This design was run with modified .lib files in place of the original ASAP7 PDK's. Gate delays, capacitances and power were changed (see the excerpt below), so these are not the results of the original ASAP7. The PDK's .lef, .gds and wire RC files are unchanged.

**config.mk**
```make
export PLATFORM = asap7
export DESIGN_NAME = pri_enc
export DESIGN_NICKNAME = d
export VERILOG_FILES = /design/src/rtl/pri_enc_pkg.sv /design/src/rtl/pri_enc_core.sv /design/src/rtl/pri_enc.sv
export SDC_FILE = /design/constraint.sdc
export NUM_CORES = 1
export LEC_CHECK = 0
export ABC_AREA = 1
export BC_NLDM_LIB_FILES = /design/modified/asap7sc7p5t_AO_RVT_FF_nldm_211120.lib /design/modified/asap7sc7p5t_INVBUF_RVT_FF_nldm_220122.lib /design/modified/asap7sc7p5t_OA_RVT_FF_nldm_211120.lib /design/modified/asap7sc7p5t_SIMPLE_RVT_FF_nldm_211120.lib /design/modified/asap7sc7p5t_SEQ_RVT_FF_nldm_220123.lib
export BUFFER_PORTS_ARGS = -buffer_cell BUFx2_ASAP7_75t_R
export CORE_AREA = 1 1 5.1 5.3
export CORNER = BC
export CTS_CLUSTER_DIAMETER = 25
export CTS_CLUSTER_SIZE = 20
export DETAILED_ROUTE_END_ITERATION = 10
export DIE_AREA = 0 0 6.1 6.3
export GPL_TIMING_DRIVEN = 0
export HOLD_SLACK_MARGIN = 15.0
export SETUP_SLACK_MARGIN = 2.0
export SYNTH_ARGS = -nofsm -noshare
export SYNTH_HDL_FRONTEND = slang
export SYNTH_SLANG_ARGS = --single-unit
```
**constraint.sdc**
```tcl
# times in ps, capacitances in fF
create_clock -name clk -period 80 [get_ports clk]
set_input_delay 12 -clock clk [delete_from_list [all_inputs] [get_ports clk]]
set_output_delay 12 -clock clk [all_outputs]
set_load 0.5 [all_outputs]
```
**src/rtl/pri_enc_pkg.sv**
```systemverilog
// Shared definitions for the registered priority encoder.
package pri_enc_pkg;

   // Request count used when the instantiating design does not choose one.
   localparam int unsigned PRI_ENC_DEF_N = 4;

endpackage : pri_enc_pkg

```
**src/rtl/pri_enc_core.sv**
```systemverilog
// Combinational priority reduction: index of the highest set request bit.
// A scan from bit 0 upward lets each higher set bit override the index found
// so far, so the structure scales with N without a per-width lookup table.
module pri_enc_core #(
   parameter  int unsigned N = 4,
   localparam int unsigned W = $clog2(N)
) (
   input  logic [N-1:0] Y,
   output logic [W-1:0] idx,
   output logic         any
);

   // Highest-numbered set bit wins; an all-zero vector leaves idx at 0.
   always_comb begin
      idx = '0;
      any = |Y;
      for (int unsigned i = 0; i < N; i++) begin
         if (Y[i]) begin
            idx = W'(i);
         end
      end
   end

endmodule : pri_enc_core

```
**src/rtl/pri_enc.sv**
```systemverilog
// Registered N-input priority encoder. A carries the index of the highest
// asserted request and V flags that at least one request was present; V is
// the only way to tell "no request" from "request 0". Loads every cycle.
module pri_enc
   import pri_enc_pkg::*;
#(
   parameter  int unsigned N = PRI_ENC_DEF_N,
   localparam int unsigned W = $clog2(N)
) (
   input  logic         clk,
   input  logic         rst,
   input  logic [N-1:0] Y,
   output logic [W-1:0] A,
   output logic         V
);

   logic [W-1:0] idx;
   logic         any;

   pri_enc_core #(
      .N (N)
   ) u_core (
      .Y   (Y),
      .idx (idx),
      .any (any)
   );

   // Output register: one-cycle latency, cleared at once by rst.
   always_ff @(posedge clk or posedge rst) begin
      if (rst) begin
         A <= '0;
         V <= 1'b0;
      end else begin
         A <= idx;
         V <= any;
      end
   end

endmodule : pri_enc

```
**asap7_excerpts/config.mk**
```make
# From asap7/config.mk (excerpt)
# A value set with ?= is a default, which the design's own settings replace.
export DONT_USE_CELLS          = *x1p*_ASAP7* *xp*_ASAP7*
export DONT_USE_CELLS          += SDF* ICG*
export MIN_ROUTING_LAYER       ?= M2
export MIN_CLK_ROUTING_LAYER   ?= M4
export MAX_ROUTING_LAYER       ?= M7
```
**asap7_excerpts/tech.lef**
```lef
# From asap7/lef/asap7_tech_1x_201209.lef (excerpt)
LAYER M1
  TYPE ROUTING ;
  DIRECTION VERTICAL ;
  PITCH 0.036 ;
  WIDTH 0.018 ;
END M1
LAYER M2
  TYPE ROUTING ;
  DIRECTION HORIZONTAL ;
  WIDTH 0.018 ;
  PITCH 0.045 0.036 ;
END M2
LAYER M3
  TYPE ROUTING ;
  DIRECTION VERTICAL ;
  PITCH 0.036 ;
  WIDTH 0.018 ;
END M3
LAYER M4
  TYPE ROUTING ;
  DIRECTION HORIZONTAL ;
  PITCH 0.048 ;
  WIDTH 0.024 ;
END M4
LAYER M5
  TYPE ROUTING ;
  DIRECTION VERTICAL ;
  PITCH 0.048 ;
  WIDTH 0.024 ;
END M5
LAYER M6
  TYPE ROUTING ;
  DIRECTION HORIZONTAL ;
  PITCH 0.064 ;
  WIDTH 0.032 ;
END M6
LAYER M7
  TYPE ROUTING ;
  DIRECTION VERTICAL ;
  PITCH 0.064 ;
  WIDTH 0.032 ;
  TYPE ROUTING ;
  DIRECTION VERTICAL ;
END M7
# From asap7/lef/asap7sc7p5t_28_R_1x_220121a.lef (excerpt)
SITE asap7sc7p5t
  CLASS CORE ;
  SIZE 0.054 BY 0.270 ;
END asap7sc7p5t
```
**asap7_excerpts/setRC.tcl**
```tcl
# From asap7/setRC.tcl (excerpt)
# Resistance in kohm and capacitance in fF, per um of wire. Final timing uses extracted values instead.
set_layer_rc -layer M2 -resistance 4.62311E-02 -capacitance 1.84542E-01
set_layer_rc -layer M3 -resistance 3.63251E-02 -capacitance 1.53955E-01
set_layer_rc -layer M4 -resistance 2.03083E-02 -capacitance 1.89434E-01
set_layer_rc -layer M5 -resistance 1.93005E-02 -capacitance 1.71593E-01
set_layer_rc -layer M6 -resistance 1.18619E-02 -capacitance 1.76146E-01
set_layer_rc -layer M7 -resistance 1.25311E-02 -capacitance 1.47030E-01
set_wire_rc -signal -resistance 3.23151E-02 -capacitance 1.73323E-01
set_wire_rc -clock -resistance 5.13971E-02 -capacitance 1.44549E-01
```
**asap7_excerpts/modified/cells.lib**
```liberty
/* modified .lib (not the original values) */
/* An excerpt, not the whole library; the values are the modified ones that the flow read. Cells:
   for some kinds of gate, the type with the most instances after synthesis. Some cells of the worst
   setup path after synthesis are included. Some of that path's arcs have their delay table, with
   only the index points near the path's slews and loads. Further tables are examples, with their
   first few index points only. Units and nominal conditions, the same in each file, are given once.
   Other cells, attributes and tables are omitted. */
/* /design/modified/asap7sc7p5t_INVBUF_RVT_FF_nldm_220122.lib (modified) */
library (asap7sc7p5t_INVBUF_RVT_FF_nldm_211120) {
  delay_model : table_lookup;
  capacitive_load_unit (1,ff);
  leakage_power_unit : "1pW";
  time_unit : "1ps";
  voltage_unit : "1V";
  input_threshold_pct_fall : 50;
  input_threshold_pct_rise : 50;
  nom_voltage : 0.77;
  output_threshold_pct_fall : 50;
  output_threshold_pct_rise : 50;
  slew_lower_threshold_pct_fall : 10;
  slew_lower_threshold_pct_rise : 10;
  slew_upper_threshold_pct_fall : 90;
  slew_upper_threshold_pct_rise : 90;
  lu_table_template (delay_template_7x7_x1) {
    variable_1 : input_net_transition;
    variable_2 : total_output_net_capacitance;
  }
  power_lut_template (power_template_7x7_x1) {
    variable_1 : input_transition_time;
    variable_2 : total_output_net_capacitance;
  }
  cell (INVx1_ASAP7_75t_R) {
    area : 0.04374;
    leakage_power () {
      value : 20.8744;
    }
    pin (Y) {
      direction : output;
      function : "!A";
      max_capacitance : 46.08;
      timing () {
        related_pin : "A";
        timing_sense : negative_unate;
        timing_type : combinational;
        cell_rise (delay_template_7x7_x1) {
          index_1 ("20, 40");
          index_2 ("0.72, 1.44");
          values ( \
            "9.29438, 12.3634", \
            "12.3934, 16.4632" \
          );
        }
      }
      internal_power () {
        related_pin : "A";
        rise_power (power_template_7x7_x1) {
          index_1 ("5, 10, 20");
          index_2 ("0.72, 1.44");
          values ( \
            "0.152992, 0.157567", \
            "0.147305, 0.150059", \
            "0.149291, 0.150367" \
          );
        }
      }
    }
    pin (A) {
      direction : input;
      capacitance : 0.690553;
      rise_capacitance : 0.690515;
      fall_capacitance : 0.690553;
    }
  }
}
/* /design/modified/asap7sc7p5t_OA_RVT_FF_nldm_211120.lib (modified) */
library (asap7sc7p5t_OA_RVT_FF_nldm_211120) {
  lu_table_template (delay_template_7x7_x1) {
    variable_1 : input_net_transition;
    variable_2 : total_output_net_capacitance;
  }
  cell (OAI21x1_ASAP7_75t_R) {
    area : 0.11664;
    leakage_power () {
      value : 36.6298;
    }
    pin (Y) {
      direction : output;
      function : "(!A1 * !A2) + (!B)";
      max_capacitance : 46.08;
      timing () {
        related_pin : "A1";
        timing_sense : negative_unate;
        timing_type : combinational;
        cell_rise (delay_template_7x7_x1) {
          index_1 ("5, 10, 20");
          index_2 ("0.72, 1.44, 2.88");
          values ( \
            "11.9698, 14.9779, 20.7978", \
            "14.3333, 17.2942, 23.1319", \
            "18.2778, 21.94, 28.1933" \
          );
        }
      }
    }
    pin (A1) {
      direction : input;
      capacitance : 1.61097;
      rise_capacitance : 1.61097;
      fall_capacitance : 1.5924;
    }
    pin (A2) {
      direction : input;
      capacitance : 1.4026;
      rise_capacitance : 1.40089;
      fall_capacitance : 1.4026;
    }
    pin (B) {
      direction : input;
      capacitance : 1.79256;
      rise_capacitance : 1.79175;
      fall_capacitance : 1.79256;
    }
  }
}
/* /design/modified/asap7sc7p5t_SIMPLE_RVT_FF_nldm_211120.lib (modified) */
library (asap7sc7p5t_SIMPLE_RVT_FF_nldm_250407) {
  lu_table_template (delay_template_7x7) {
    variable_1 : input_net_transition;
    variable_2 : total_output_net_capacitance;
  }
  power_lut_template (power_template_7x7) {
    variable_1 : input_transition_time;
    variable_2 : total_output_net_capacitance;
  }
  cell (NAND2x2_ASAP7_75t_R) {
    area : 0.1458;
    cell_leakage_power : 62.8002;
    leakage_power () {
      value : 62.8002;
    }
    pin (Y) {
      direction : output;
      function : "(!A) + (!B)";
      max_capacitance : 92.16;
      timing () {
        related_pin : "A";
        timing_sense : negative_unate;
        timing_type : combinational;
        cell_rise (delay_template_7x7) {
          index_1 ("5, 10, 20");
          index_2 ("1.44, 2.88, 5.76");
          values ( \
            "11.7844, 14.8714, 20.8635", \
            "14.3034, 17.4091, 23.4394", \
            "18.7046, 22.422, 28.7134" \
          );
        }
      }
      internal_power () {
        related_pin : "B";
        rise_power (power_template_7x7) {
          index_1 ("5, 10, 20");
          index_2 ("1.44, 2.88, 5.76");
          values ( \
            "0.490667, 0.53548, 0.575271", \
            "0.447959, 0.487063, 0.533732", \
            "0.431025, 0.452987, 0.487721" \
          );
        }
      }
    }
    pin (A) {
      direction : input;
      capacitance : 1.88918;
      rise_capacitance : 1.88918;
      fall_capacitance : 1.83257;
    }
    pin (B) {
      direction : input;
      capacitance : 1.99958;
      rise_capacitance : 1.99616;
      fall_capacitance : 1.99958;
    }
  }
  cell (NOR2x2_ASAP7_75t_R) {
    area : 0.1458;
    cell_leakage_power : 47.7091;
    leakage_power () {
      value : 47.7091;
    }
    pin (Y) {
      direction : output;
      function : "(!A * !B)";
      max_capacitance : 92.16;
      timing () {
        related_pin : "A";
        timing_sense : negative_unate;
        timing_type : combinational;
        cell_rise (delay_template_7x7) {
          index_1 ("5, 10");
          index_2 ("1.44, 2.88");
          values ( \
            "10.0397, 12.8741", \
            "11.8063, 14.7394" \
          );
        }
      }
    }
    pin (A) {
      direction : input;
      capacitance : 2.15048;
      rise_capacitance : 2.07956;
      fall_capacitance : 2.15048;
    }
    pin (B) {
      direction : input;
      capacitance : 2.27111;
      rise_capacitance : 2.27111;
      fall_capacitance : 2.26681;
    }
  }
  cell (TIEHIx1_ASAP7_75t_R) {
    area : 0.04374;
    cell_leakage_power : 0.518908;
    leakage_power () {
      value : 0.518908;
    }
    pin (H) {
      direction : output;
      function : "1";
    }
  }
}
/* /design/modified/asap7sc7p5t_SEQ_RVT_FF_nldm_220123.lib (modified) */
library (asap7sc7p5t_SEQ_RVT_FF_nldm_220123) {
  lu_table_template (delay_template_7x7) {
    variable_1 : input_net_transition;
    variable_2 : total_output_net_capacitance;
  }
  power_lut_template (passive_power_template_7x1) {
    variable_1 : input_transition_time;
  }
  cell (DFFASRHQNx1_ASAP7_75t_R) {
    area : 0.37908;
    leakage_power () {
      value : 91.5221;
    }
    pin (QN) {
      direction : output;
      function : "IQN";
      max_capacitance : 46.08;
      timing () {
        related_pin : "CLK";
        timing_sense : non_unate;
        timing_type : rising_edge;
        cell_fall (delay_template_7x7) {
          index_1 ("5, 10");
          index_2 ("0.72, 1.44");
          values ( \
            "58.0706, 64.3007", \
            "60.5068, 66.7449" \
          );
        }
      }
    }
    pin (CLK) {
      direction : input;
      capacitance : 0.558499;
      rise_capacitance : 0.558499;
      fall_capacitance : 0.558283;
      internal_power () {
        when : "(!D * !RESETN * !SETN * !QN)";
        rise_power (passive_power_template_7x1) {
          index_1 ("5, 10");
          values ( \
            "0.36795, 0.362626" \
          );
        }
      }
    }
    pin (D) {
      direction : input;
      capacitance : 0.692006;
      rise_capacitance : 0.692006;
      fall_capacitance : 0.688767;
    }
    pin (RESETN) {
      direction : input;
      capacitance : 0.891229;
      rise_capacitance : 0.891229;
      fall_capacitance : 0.888336;
    }
    pin (SETN) {
      direction : input;
      capacitance : 1.29255;
      rise_capacitance : 1.28994;
      fall_capacitance : 1.29255;
    }
    ff (IQN,IQNN) {
      clear : "!SETN";
      clocked_on : "CLK";
      next_state : "!D";
      preset : "!RESETN";
    }
  }
}
```
Results with the modified .lib:
# --- Word level (Yosys, flattened, before mapping) ---
# Cells that the tools add are included.
op_classes:
  reduce_logical: 1
  muxes: 3
ops:
  columns: ["cell", "count"]
  rows:
  - ["$mux 2", 2]
  - ["$reduce_or 4->1", 1]
  - ["$mux 1", 1]
totals:
  out_inout_bits: 3
  inputBits: 6
  regBits: 3
  elab_cells: 6

# --- Logic depth before layout (Yosys ltp) ---
logic_depth:
  word_depth: 3
  depth_mapped: 2
  ltp_nobuf: 2

# --- Modules after synthesis ---
# From an unflattened synthesis, not the netlist that was laid out.
hier_totals:
  hier_cells: 15
  hier_area_um2: 2.041
modules_own_cells:
  columns: ["mod", "area_each_um2", "seq_area_each_um2", "cells_per_inst", "n_inst"]
  rows:
  - ["pri_enc", 1.414, 1.137, 8, 1]
  - ["pri_enc_core", 0.627, 0.000, 7, 1]

# --- Least setup slack after synthesis ---
# No wires, ideal clock.
synth_path:
  kind: "register -> output"
  from: "register A[0]"
  to: "output port A[0]"
  arrival_time_ps: 64.1
  required_time_ps: 68.0
  n_path_buf: 0
  setup_slack_ps: 3.9
  path_stages_with_launch: 2
  cell_sequence: "DFFASRHQNx1 -> INVx1"
synth_lines:
  columns: ["item", "line", "text"]
  rows:
  - ["start, declared", "pri_enc.sv:13", "output logic [W-1:0] A,"]
  - ["start signal, assigned", "pri_enc.sv:34", "A <= idx;"]
# No word-level cell between the ends.

# --- Worst setup path after layout ---
layout_path:
  from: "register V"
  to: "output port V"
layout_lines:
  columns: ["item", "line", "text"]
  rows:
  - ["start, declared", "pri_enc.sv:14", "output logic V"]
  - ["start signal, assigned", "pri_enc.sv:35", "V <= any;"]
# No word-level cell between the ends.

# --- Use of the excerpt's cells after synthesis ---
synth_cell_usage:
  columns: ["cell_type", "count", "total_area_um2"]
  rows:
  - ["INVx1", 7, 0.306]
  - ["DFFASRHQNx1", 3, 1.137]
  - ["NAND2x2", 1, 0.146]
  - ["NOR2x2", 1, 0.146]
  - ["OAI21x1", 1, 0.117]
  - ["TIEHIx1", 1, 0.044]
  - ["types not in the excerpt (1)", 1, 0.087]
  - ["total", 15, 1.983]

# --- Worst setup path after synthesis, arc by arc ---
# No wires, ideal clock.
synth_path_start:
  kind: "register -> output"
  launch_clk_at_ps: 0.0
synth_arcs:
  columns: ["cell_type", "arc", "edges", "in_slew_ps", "fanout", "load_fF", "arc_delay_ps", "t_out_ps"]
  rows:
  - ["DFFASRHQNx1", "CLK -> QN", "rise -> fall", 0.0, 1, 0.69, 55.4, 55.4]
  - ["INVx1", "A -> Y", "fall -> rise", 22.5, 1, 0.50, 8.7, 64.1]
synth_path_end:
  arrival_time_ps: 64.1
  required_time_ps: 68.0
  setup_slack_ps: 3.9

Results with the modified .lib:
==> metrics.txt <==
status finished with violations; failing checks setup timing; Die H 6.300 µm; worst hold path endpoint V; cell taking the most area after synthesis DFFASRHQNx1; CP endpoint kind output pin; Final GP Congestion 0.4581; Rows 15; largest net degree at the start of global routing 4; register area share after synthesis 0.5735; hold path start Y[1]; via count 166; Root Buffer BUFx2; Core Area 16.40 µm²; Yosys Warn Count 1; die area 38.43 µm²; Post-Syn Area 1.983 µm²; filler cell count 86; number of H-tree levels 1; fin crit share 1.605; critical path type reg2out; flops & latches, synth 3; Area contributors post-synth DFFASRHQNx1 (57%), INVx1 (15%), NAND2x2 (7.4%); first-pass GRT wire length 64 µm; GRT Total Usage 0.01636; DP Wirelength 26.70 µm; static leakage 0.8500 nW; Post-Layout Inst Area 4.520 µm²; clk buf depth 2; I/O pins 9; DIE WIDTH 6.100 µm; syn_area_per_cell 0.1322 µm²; CP Data Required Time 68 ps; grt ovf 0; final wirelength 32 µm; Worst Setup Start Kind register; clock sink count 3; CP arrival 116 ps; Seq. cell area 1.137 µm²; Cell Pwr Density 50980 mW/mm²; Initial DRC Count 0; Post-DP Area 3.528 µm²; Hold Crit Class in2reg; CP Max Fanout 1; setup slack after layout -48.44 ps; Final nets 45; most frequent cells in the layout BUFx2 (18), INVx1 (7), DFFASRHQNx1 (3), TIEHIx1 (3), BUFx3 (3); Worst path slowest cell DFFASRHQNx1; 1st-pass router iterations 1; share of cells above drive strength 1 0.6053; Relative slew margins 0.9280; Residual DRC 0; Final min period 128.4 ps; Worst-Margin Slew 23.05 ps; vias in the first global route 184; FMAX 7.786 GHz; antenna cells 0; Synth top area share 0.5735; Num CTS Buffers 3; number of distinct library cells after synthesis 7; Syn Inst Count 15; IO buf count 8; routed length per instance 0.4706 µm; CTS tree done; hold depth 4; Slew Viols, Final 0; commonest non-fill, non-tap cell in the layout BUFx2; Initial Util 0.1209; Multi-input gate area 0.4957 µm²; Clk pin slew, worst setup/hold paths 9 ps; Setup violations, final 3; cells along the critical path INVx1 > BUFx3; worst vdd ir 6.904 mV; Max-Cap Viols 0; vias per inst 2.441; antenna-violating nets left 0; Area Growth Syn to Fin 127.9%; Crit path largest cell delay 60 ps; Hold Vio Cnt, Final 0; CTS Hold Buffers Added 9; Final Util 0.2756; RSZ-0062 raised after global routing true
## worst max path at each step
stage	start	to	cells after the start
after floorplan	A[0]	A[0]	1
after global placement	V	V	2
after detailed placement	V	V	2
after CTS	V	V	2
after global routing	A[1]	A[1]	2
final	V	V	2
## synth_stat cells, drive strengths merged
library cell,count
TIEHI,1
DFFASRHQN,3
NAND2,1
INV,7
NOR2,2
OAI21,1
## what timing repair did
| item | CTS | global route |
|---|---|---|
| setup endpoints to repair | 3 | 3 |
| hold endpoints to repair | 6 | 2 |
| setup buffers | 0 | 0 |
| gates resized for setup | 3 | 0 |
## power by group
group          leakage, nW  internal, mW  switching (mW)
logic                0.604        0.0270          0.0139
registers            0.182        0.0565        0.000723
clock network       0.0644         0.102          0.0298
total                0.850         0.186          0.0444
## kinds of logic after synthesis
group           share of synthesized area
buf+inv                            0.1544
flops                              0.5735
simple gates                       0.1912
compound gates                    0.05882
other cells                       0.02206
## cell type report
class                   count  share of cell area
flip-flops and latches      3              0.2516
inverters                   7             0.06774
multi-input cells           4              0.1097
well taps                  30              0.1935
clock buffers               4             0.06452
repair buffers             17              0.2839
tie cells                   3             0.02903
## worst max-delay path: cells and delay by family (launching register included)
kind | cells | cell delay [ps]
buf+inv | 2 | 25
flops | 1 | 60
## state kept, by name, summed over array words and instances (netlist names)
name and flops:
A 2, V 1
## layer usage
layer  vias up  wire length [µm]  global-route usage
M1          80                 -                   -
M2          68                 7             0.02261
M3          14                10             0.01709
M4           4                10             0.02867
M5           0                 3             0.01850
M6           0                 0                   0
M7           -                 0                   0
## per-stage QoR
stage	power, mW	hold slack, ps	std cells	setup TNS (ps)	setup slack [ps]
finish	0.2304	12.17	68	-145.1	-48.44
CTS	0.2327	11.95	68	-148.3	-49.46
global placement	0.08360	15.05	55	-49.86	-14.19
global route	0.2394	11.11	68	-160.4	-54.08
detailed placement	0.08370	14.94	55	-49.56	-13.61
floorplan	0.06841	-3.388	17	0	3.910
No activity file was read; power rests on OpenSTA's default activity.
